===== src/rtl/cs_scheduler_if.sv =====
// Signal bundle between the clip/split scheduler and its assembler, bounds check,
// clipper and rasterizer neighbours. The scheduler is the master side.
interface cs_scheduler_if;
  logic        enable;
  logic        texel_ready;
  logic        texel_read;
  logic        latch_en;
  logic        out_of_bounds;
  logic        fully_outside;
  logic        clip_start;
  logic        clip_valid;
  logic        clip_last;
  logic        clip_empty;
  logic        clip_next;
  logic        out_sel;
  logic        triangle_ready;
  logic        triangle_read;
  logic        busy;
  logic [15:0] tri_in_count;
  logic [15:0] tri_drop_count;

  modport master (
    input  enable, texel_ready, out_of_bounds, fully_outside,
           clip_valid, clip_last, clip_empty, triangle_read,
    output texel_read, latch_en, clip_start, clip_next, out_sel,
           triangle_ready, busy, tri_in_count, tri_drop_count
  );

  modport slave (
    output enable, texel_ready, out_of_bounds, fully_outside,
           clip_valid, clip_last, clip_empty, triangle_read,
    input  texel_read, latch_en, clip_start, clip_next, out_sel,
           triangle_ready, busy, tri_in_count, tri_drop_count
  );
endinterface


===== src/rtl/cs_scheduler.sv =====
// Clip/split stage sequencer: fetches triangles, routes them to the rasterizer,
// the clipper or the bin, and keeps saturating fetch/drop statistics.
module cs_scheduler (
  input  logic           clk,
  input  logic           rst,
  cs_scheduler_if.master bus
);
  // state      | meaning
  // IDLE       | waiting for texel_ready & enable
  // FETCH      | consume assembler triangle into the holding register
  // CHECK      | evaluate bounds verdict of the held triangle
  // PASS       | present held triangle to the rasterizer
  // CLIP_START | kick the clipper on the held triangle
  // CLIP_WAIT  | wait for a clipper triangle or an empty verdict
  // CLIP_OUT   | present clipper triangle to the rasterizer
  // DROP       | count the discarded triangle
  typedef enum logic [2:0] {
    IDLE, FETCH, CHECK, PASS, CLIP_START, CLIP_WAIT, CLIP_OUT, DROP
  } state_t;

  state_t      state, state_nxt;
  logic        next_pend, next_pend_nxt;
  logic        last_q, last_nxt;
  logic        out_sel_q, out_sel_nxt;
  logic [15:0] in_cnt, drop_cnt;
  logic        fetch_go;
  logic        texel_read_c, clip_start_c, clip_next_c;

  assign fetch_go = bus.texel_ready & bus.enable;

  always_ff @(posedge clk) begin
    if (rst) begin
      state     <= IDLE;
      next_pend <= 1'b0;
      last_q    <= 1'b0;
      out_sel_q <= 1'b0;
      in_cnt    <= 16'd0;
      drop_cnt  <= 16'd0;
    end else begin
      state     <= state_nxt;
      next_pend <= next_pend_nxt;
      last_q    <= last_nxt;
      out_sel_q <= out_sel_nxt;
      if (state == FETCH && in_cnt != 16'hFFFF)
        in_cnt <= in_cnt + 16'd1;
      if (state == DROP && drop_cnt != 16'hFFFF)
        drop_cnt <= drop_cnt + 16'd1;
    end
  end

  always_comb begin
    state_nxt     = state;
    next_pend_nxt = 1'b0;
    last_nxt      = last_q;
    out_sel_nxt   = out_sel_q;
    texel_read_c  = 1'b0;
    clip_start_c  = 1'b0;
    clip_next_c   = 1'b0;
    case (state)
      IDLE: if (fetch_go) state_nxt = FETCH;
      FETCH: begin
        texel_read_c = 1'b1;
        state_nxt    = CHECK;
      end
      CHECK: begin
        if (bus.fully_outside) begin
          state_nxt = DROP;
        end else if (bus.out_of_bounds) begin
          state_nxt   = CLIP_START;
          out_sel_nxt = 1'b1;
        end else begin
          state_nxt   = PASS;
          out_sel_nxt = 1'b0;
        end
      end
      PASS: if (bus.triangle_read) state_nxt = fetch_go ? FETCH : IDLE;
      CLIP_START: begin
        clip_start_c = 1'b1;
        state_nxt    = CLIP_WAIT;
      end
      CLIP_WAIT: begin
        // The clipper still shows the previous triangle while clip_next is out.
        if (next_pend) begin
          clip_next_c = 1'b1;
        end else if (bus.clip_valid) begin
          state_nxt = CLIP_OUT;
          last_nxt  = bus.clip_last;
        end else if (bus.clip_empty) begin
          state_nxt = DROP;
        end
      end
      CLIP_OUT: begin
        if (bus.triangle_read) begin
          if (last_q) begin
            state_nxt = IDLE;
          end else begin
            state_nxt     = CLIP_WAIT;
            next_pend_nxt = 1'b1;
          end
        end
      end
      DROP:    state_nxt = IDLE;
      default: state_nxt = IDLE;
    endcase
  end

  assign bus.texel_read     = texel_read_c;
  assign bus.latch_en       = texel_read_c;
  assign bus.clip_start     = clip_start_c;
  assign bus.clip_next      = clip_next_c;
  assign bus.out_sel        = out_sel_q;
  assign bus.triangle_ready = (state == PASS) || (state == CLIP_OUT);
  assign bus.busy           = (state != IDLE);
  assign bus.tri_in_count   = in_cnt;
  assign bus.tri_drop_count = drop_cnt;
endmodule


===== src/flat_wrapper.sv =====
// flat-port wrapper written by rule: the top's interface ports become plain ports
module cs_scheduler_flat 
  (clk, rst, bus_enable, bus_texel_ready, bus_out_of_bounds, bus_fully_outside, bus_clip_valid, bus_clip_last, bus_clip_empty, bus_triangle_read, bus_texel_read, bus_latch_en, bus_clip_start, bus_clip_next, bus_out_sel, bus_triangle_ready, bus_busy, bus_tri_in_count, bus_tri_drop_count);
  cs_scheduler_if bus_i ();
  input  logic clk;
  input  logic rst;
  input wire logic [$bits(bus_i.enable)-1:0] bus_enable;
  input wire logic [$bits(bus_i.texel_ready)-1:0] bus_texel_ready;
  input wire logic [$bits(bus_i.out_of_bounds)-1:0] bus_out_of_bounds;
  input wire logic [$bits(bus_i.fully_outside)-1:0] bus_fully_outside;
  input wire logic [$bits(bus_i.clip_valid)-1:0] bus_clip_valid;
  input wire logic [$bits(bus_i.clip_last)-1:0] bus_clip_last;
  input wire logic [$bits(bus_i.clip_empty)-1:0] bus_clip_empty;
  input wire logic [$bits(bus_i.triangle_read)-1:0] bus_triangle_read;
  output wire logic [$bits(bus_i.texel_read)-1:0] bus_texel_read;
  output wire logic [$bits(bus_i.latch_en)-1:0] bus_latch_en;
  output wire logic [$bits(bus_i.clip_start)-1:0] bus_clip_start;
  output wire logic [$bits(bus_i.clip_next)-1:0] bus_clip_next;
  output wire logic [$bits(bus_i.out_sel)-1:0] bus_out_sel;
  output wire logic [$bits(bus_i.triangle_ready)-1:0] bus_triangle_ready;
  output wire logic [$bits(bus_i.busy)-1:0] bus_busy;
  output wire logic [$bits(bus_i.tri_in_count)-1:0] bus_tri_in_count;
  output wire logic [$bits(bus_i.tri_drop_count)-1:0] bus_tri_drop_count;
  assign bus_i.enable = bus_enable;
  assign bus_i.texel_ready = bus_texel_ready;
  assign bus_i.out_of_bounds = bus_out_of_bounds;
  assign bus_i.fully_outside = bus_fully_outside;
  assign bus_i.clip_valid = bus_clip_valid;
  assign bus_i.clip_last = bus_clip_last;
  assign bus_i.clip_empty = bus_clip_empty;
  assign bus_i.triangle_read = bus_triangle_read;
  assign bus_texel_read = bus_i.texel_read;
  assign bus_latch_en = bus_i.latch_en;
  assign bus_clip_start = bus_i.clip_start;
  assign bus_clip_next = bus_i.clip_next;
  assign bus_out_sel = bus_i.out_sel;
  assign bus_triangle_ready = bus_i.triangle_ready;
  assign bus_busy = bus_i.busy;
  assign bus_tri_in_count = bus_i.tri_in_count;
  assign bus_tri_drop_count = bus_i.tri_drop_count;
  cs_scheduler u_core (.clk(clk), .rst(rst), .bus(bus_i));
endmodule

===== config.mk =====
export PLATFORM = ihp-sg13g2
export DESIGN_NAME = cs_scheduler_flat
export DESIGN_NICKNAME = d
export VERILOG_FILES = /design/src/rtl/cs_scheduler_if.sv /design/src/rtl/cs_scheduler.sv /design/src/flat_wrapper.sv
export SDC_FILE = /design/constraint.sdc
export NUM_CORES = 1
export LEC_CHECK = 0
export BUFFER_PORTS_ARGS = -buffer_cell sg13g2_buf_2
export CAP_MARGIN = 10
export CORE_MARGIN = 20
export CORE_UTILIZATION = 50
export CTS_CLUSTER_SIZE = 6
export DETAILED_ROUTE_END_ITERATION = 8
export PLACE_DENSITY = 0.83
export SLEW_MARGIN = 20
export SYNTH_ARGS = -nofsm -noshare
export SYNTH_HDL_FRONTEND = slang
export SYNTH_SLANG_ARGS = --single-unit

===== constraint.sdc =====
create_clock -name clk -period 1.5 [get_ports clk]
set_input_delay 0.375 -clock clk [delete_from_list [all_inputs] [get_ports clk]]
set_output_delay 0.375 -clock clk [all_outputs]
set_load 0.02 [all_outputs]

# After elaboration in Yosys (flattened, before gate mapping)
# Cells that the tools add are included.
classes:
  n_mux: 17
  n_reduce_logical: 9
  add_sub_neg: 2
  bitwise: 5
  n_eq_ne: 14
ops:
  columns: ["op", "count"]
  rows:
  - ["adder 16 x 1 -> 16 bit (second input constant)", 2]
  - ["inequality test 16 bit (second input constant)", 2]
  - ["2-to-1 mux 3 bit", 9]
  - ["case mux 3 bit (8 select lines)", 1]
  - ["equality test 3 bit (second input constant)", 4]
  - ["2-to-1 mux 1 bit", 7]
  - ["equality test 3 x 2 -> 1 bit (second input constant)", 2]
  - ["inequality test 2 bit (second input constant)", 3]
  - ["AND reduction 5 bit", 1]
  - ["inverter 1 bit", 4]
  - ["equality test 3 x 1 -> 1 bit (second input constant)", 1]
  - ["logical NOT 3 bit", 1]
  - ["inequality test 3 bit (second input constant)", 1]
  - ["AND reduction 3 bit", 1]
  - ["nonzero test 3 bit", 1]
  - ["OR reduction 3 bit", 1]
  - ["logical AND 1 bit", 2]
  - ["inequality test 2 x 1 -> 1 bit (second input constant)", 1]
  - ["AND reduction 2 bit", 1]
  - ["bitwise AND 1 bit", 1]
  - ["logical OR 1 bit", 1]
word_totals:
  output_inout_bits: 39
  inputBits: 10
  reg_bits: 38
  elab_cells: 53

# Depth between registers and ports, before layout
depth:
  word_depth: 4
  mapped_depth: 6
  mapped_depth_nobuf: 5

# Worst setup path after synthesis
# Ideal clock, no wire load.
synth_path:
  path_type: "register -> register"
  from: "reg u_core.drop_cnt[0], in the netlist u_core.bus.tri_drop_count[0]"
  to: "reg u_core.drop_cnt[14], in the netlist u_core.bus.tri_drop_count[14]"
  stages_incl_launch_ff: 6
  n_path_buf: 0
  path_slack_ns: 0.315
  arrival_ns: 1.047
  required_ns: 1.362
  setup_time_ns: 0.138
  synth_period_minus_slack_ns: 1.185
  path_cell_list: "dfrbpq_1 > nand3_1 > nor4_2 > and2_1 > nand3_1 > a221oi_1"
synth_via:
  elab_chain_cells: 2
  elab_cells_between_ends: 3
  classes_between: "add/sub (1); eq/ne (1); reduce/logical (1)"
synth_rtl:
  columns: ["item", "line", "source"]
  rows:
  - ["from (decl)", "cs_scheduler.sv:25", "logic [15:0] in_cnt, drop_cnt;"]
  - ["from (signal assigned)", "cs_scheduler.sv:47", "drop_cnt <= drop_cnt + 16'd1;"]
  - ["branches (longest 2 deep; another with adder 16 x 1 -> 16 bit)", null, null]
# Several ways; the timed one is not identified.
# A chain may end at the register's enable or synchronous reset.

# Final worst setup path
layout_path:
  from: "reg u_core.state[2]"
  to: "out bus_clip_next"
layout_via:
  elab_chain_cells: 2
layout_rtl:
  columns: ["item", "line", "source"]
  rows:
  - ["from (decl)", "cs_scheduler.sv:21", "state_t state, state_nxt;"]
  - ["from (signal assigned)", "cs_scheduler.sv:40", "state <= state_nxt;"]
  - ["equality test 3 bit", "cs_scheduler.sv:59", "case (state)"]
  - ["2-to-1 mux 1 bit", "cs_scheduler.sv:59", null]
  - ["to (decl)", "flat_wrapper.sv:18", "output wire logic [$bits(bus_i.clip_next)-1:0] bus_clip_next;"]
# No other way between the ends.

==> impl_table.tex <==
\begin{tabular}{lr}
\hline
Metric & Value \\
\hline
\multicolumn{2}{l}{\textbf{Outcome}} \\
Result of the run & complete, no violations \\
\multicolumn{2}{l}{\textbf{Setup path}} \\
FF-to-FF setup slack & 0.24 ns \\
Worst Reg-to-Reg Cells & 5 \\
Sequence of cells on the critical path & buf\_1, inv\_1, nor2\_1, and3\_1, buf\_2 \\
Startpoint class of the critical path & register \\
Critical-path top delay cell & dfrbpq\_1 \\
Start of the worst register-to-register path & u\_core.bus.tri\_drop\_count[5]\$\_SDFFE\_PP0P\_ \\
Data required time of the worst path & roughly 1.1 ns \\
Worst EP arrival & between 1 and 1.5 ns \\
Crit. End Element & primary output \\
Launching instance or port of the critical path & u\_core.state[2]\$\_SDFFE\_PP0P\_ \\
Maximum fanout along the worst path & 8 \\
Worst reg2reg path endpoint & u\_core.bus.tri\_drop\_count[14]\$\_SDFFE\_PP0P\_ \\
Biggest cell delay along the critical path & 0.22 ns \\
CP Class & register to primary output \\
\multicolumn{2}{l}{\textbf{Placed design}} \\
RePlAce Congestion & 0.489 \\
DP HPWL & 5690 um \\
Standard cell area after detailed placement & 4510 um\^{}2 \\
Port buffer count & 48 \\
\multicolumn{2}{l}{\textbf{Logic synthesis}} \\
Commonest register cell after synthesis & dfrbpq\_1 \\
Multiplexer share of the synthesized area & 0.0143 \\
Synthesized-area fraction occupied by xor and xnor cells & 0.0343 \\
Area fraction in compound gates after synthesis & 0.0968 \\
Sequential-to-total area share from yosys stat & 0.489 \\
Post-synthesis instance total & 243 \\
Count of distinct cell types in the synthesized netlist & 30 \\
Synthesis warning total & 1 \\
Fraction of the mapped netlist area in simple logic gates & 0.330 \\
Syn Std Cell Area & roughly 3800 um\^{}2 \\
Largest family of logic cells by synthesized area & simple AND/OR/NAND/NOR gates \\
Synthesized area divided by synthesized cell count & about 16 um\^{}2 \\
Count of state elements after synthesis & 38 \\
\multicolumn{2}{l}{\textbf{Layout}} \\
Fin area & around 4700 um\^{}2 \\
Synth-to-layout area growth & 22.4\% \\
Total area of sequential cells & 1860 um\^{}2 \\
Multi-input gate area & 1810 um\^{}2 \\
Count of filler cells inserted in the layout & 382 \\
Fraction of final layout cells sized beyond drive strength 1 & 0.178 \\
Final layout net count & 352 \\
Total inserted antenna cells & 0 \\
Layout Utilization & 0.644 \\
\multicolumn{2}{l}{\textbf{Drt}} \\
Drt wl/cell & between 20 and 25 um \\
Wire length reported by the detailed router & between 7000 and 8000 um \\
Detailed Route Iter0 Violations & 60 \\
DRC viols & 0 \\
Vias & 1897 \\
Via density per instance & about 5.5 \\
Antenna-violating nets left & 0 \\
DRT Pass-1 Iters & 4 \\
\multicolumn{2}{l}{\textbf{Timing}} \\
Setup Skew & a little over 0.006 ns \\
Minimum hold slack & 0.294 ns \\
Remaining max-slew budget at the tightest pin & 0.892 \\
Achievable Freq & 721 MHz \\
RSZ-0062 raised after global routing & no \\
Accumulated negative setup slack & 0 ns \\
Final-report setup violation count & 0 \\
Least-Margin Pin Slew & 0.271 ns \\
Number of failing hold endpoints at the final stage & 0 \\
Count of pins over their slew limit & 0 \\
Period Utilization, post-route & 0.925 \\
Number of max-fanout violations in the final report & 0 \\
Time the worst path needs with I/O delays and setup & 1.39 ns \\
\multicolumn{2}{l}{\textbf{Worst hold path}} \\
Number of cells traversed by the worst hold path & 1 \\
Hold path endpoint & u\_core.next\_pend\$\_SDFF\_PP0\_ \\
Hold path startpoint & u\_core.last\_q\$\_SDFFE\_PP0P\_ \\
Type of the worst min-delay path & register to register \\
\multicolumn{2}{l}{\textbf{Floorplanning}} \\
Io pins & 49 \\
Placeable core region & 7220 um\^{}2 \\
Die Y & 127 um \\
Area of the die & 16200 um\^{}2 \\
Starting Density & 0.527 \\
Die width & 127 um \\
Tapcell count & 0 \\
Num rows & 22 \\
\multicolumn{2}{l}{\textbf{Clock tree}} \\
Max Buffers Root-to-Sink & 2 \\
CTS tree & done \\
Clock slew at the register clock pins of the worst setup and hold paths & 0.04 ns \\
Worst skew pair latency & approximately 0.22 ns \\
\# resized after CTS & 0 \\
CTS Hold Buffers Added & 0 \\
Setup Buffers After CTS & 0 \\
CTS H-Tree Depth & 3 \\
Number of buffers inserted during clock tree synthesis & 9 \\
Root buffer cell & buf\_4 \\
Total clock sinks & 38 \\
\multicolumn{2}{l}{\textbf{Global routing}} \\
Aggregate global-route resource usage & 0.0638 \\
Via count of the first global-routing pass & 1881 \\
Number of antenna violations at the first check in global routing & 0 \\
Global route overflow & 0 \\
Largest net degree at the start of global routing & 9 \\
Wire length of the first global-routing pass & 11400 um \\
\multicolumn{2}{l}{\textbf{Power}} \\
Reported leakage power & 178 nW \\
Power density over the cells & between 400 and 500 nW/um\^{}2 \\
Max IR drop VDD & around 3.5 mV \\
\multicolumn{2}{l}{\textbf{Flow run}} \\
Max-capacitance violation count & 0 \\
\hline
\end{tabular}
==> stage by stage <==
step | setup slack [ns] | std cells | power, mW
global route | 0.0143 | 342 | 2.17
detailed placement | 0.260 | 331 | 1.65
floorplan | 0.315 | 280 | 1.59
CTS | 0.102 | 342 | 2.10
finish | 0.113 | 342 | 2.08
global placement | 0.302 | 331 | 1.64
==> layer usage <==
metal / up-vias / GRT usage / routed length (um)
Metal5: - / 0 / 0
Metal4: 0 / 0.000591 / 153
Metal3: 42 / 0.0992 / 3090
Metal2: 816 / 0.164 / 3960
Metal1: 1039 / - / -
==> registers in the layout, indices dropped and copies added, names as in the netlist <==
register	count
u_core.bus.tri_drop_count	16
u_core.bus.tri_in_count	16
u_core.last_q	1
u_core.next_pend	1
u_core.state	3
u_core.bus.out_sel	1
==> report_power, final <==
| group | switching, mW | total, mW | internal, mW |
|---|---|---|---|
| Combinational | 0.136 | 0.212 | 0.0762 |
| Sequential | 0.0176 | 1.42 | 1.40 |
| Clock | 0.227 | 0.451 | 0.224 |
| Total | 0.381 | 2.08 | 1.70 |
==> layout make-up <==
class	instances	area share
Tie cell	38	0.0592
Multi-Input combinational cell	186	0.388
Sequential cell	38	0.400
Clock inverter	2	0.00234
Clock buffer	9	0.0281
Timing Repair Buffer	59	0.111
Inverter	10	0.0117
==> synthesized netlist by cell type (2+ instances only) <==
cell type / count / area [um^2]
dfrbpq_1: 38 / 1860
inv_1: 10 / 54.4
xor2_1: 5 / 72.6
mux2_1: 3 / 54.4
a21o_1: 2 / 25.4
nor3_1: 19 / 172
and2_1: 11 / 99.8
nand3b_1: 3 / 38.1
xnor2_1: 4 / 58.1
nand3_1: 15 / 136
o21ai_1: 12 / 109
nor2_1: 31 / 225
nor4_2: 2 / 43.5
nand2b_1: 6 / 54.4
or2_1: 3 / 27.2
buf_1: 7 / 50.8
nand2_1: 14 / 102
nand4_1: 10 / 109
nor2b_1: 7 / 63.5
a21oi_1: 23 / 209
nor4_1: 4 / 43.5
and4_1: 3 / 43.5
and3_1: 4 / 50.8
==> worst max-delay path, delay by kind of cell, from the launching register on <==
kind	cells	cell delay (ns)
flops	1	0.22
simple gates	2	0.23
buf+inv	3	0.35
==> layout by cell type (no fill, tap or decap), types with 7 or more instances in the layout <==
cell | Yosys | final
nand3_1 | 15 | 15
buf_4 | 0 | 9
buf_2 | 0 | 48
inv_1 | 10 | 12
nand4_1 | 10 | 10
nor3_1 | 19 | 19
nor2b_1 | 7 | 7
o21ai_1 | 12 | 12
a21oi_1 | 23 | 23
tiehi | 1 | 38
and2_1 | 11 | 11
buf_1 | 7 | 11
nor2_1 | 31 | 31
nand2_1 | 14 | 14
dfrbpq_1 | 38 | 38
==> kinds of logic (layout without fill, tap and decap cells) <==
logic type,Yosys count,after routing
other,1,38
muxes,3,3
xor gates and xnor gates,9,9
AOI/OAI and AO/OA,39,39
buffers and inverters,18,80
DFF,38,38
and+or+nand+nor,135,135
==> how the worst max path moves through the flow <==
stage | slack [ns] | endpoint
3_3_place_gp | 0.30 | u_core.bus.tri_drop_count[2]$_SDFFE_PP0P_
2_1_floorplan | 0.31 | u_core.bus.tri_drop_count[14]$_SDFFE_PP0P_
4_1_cts | 0.10 | bus_clip_next
5_1_grt | 0.01 | bus_latch_en
3_5_place_dp | 0.26 | u_core.bus.tri_drop_count[14]$_SDFFE_PP0P_
6_report | 0.11 | bus_clip_next
No activity file was read; power rests on OpenSTA's default activity.
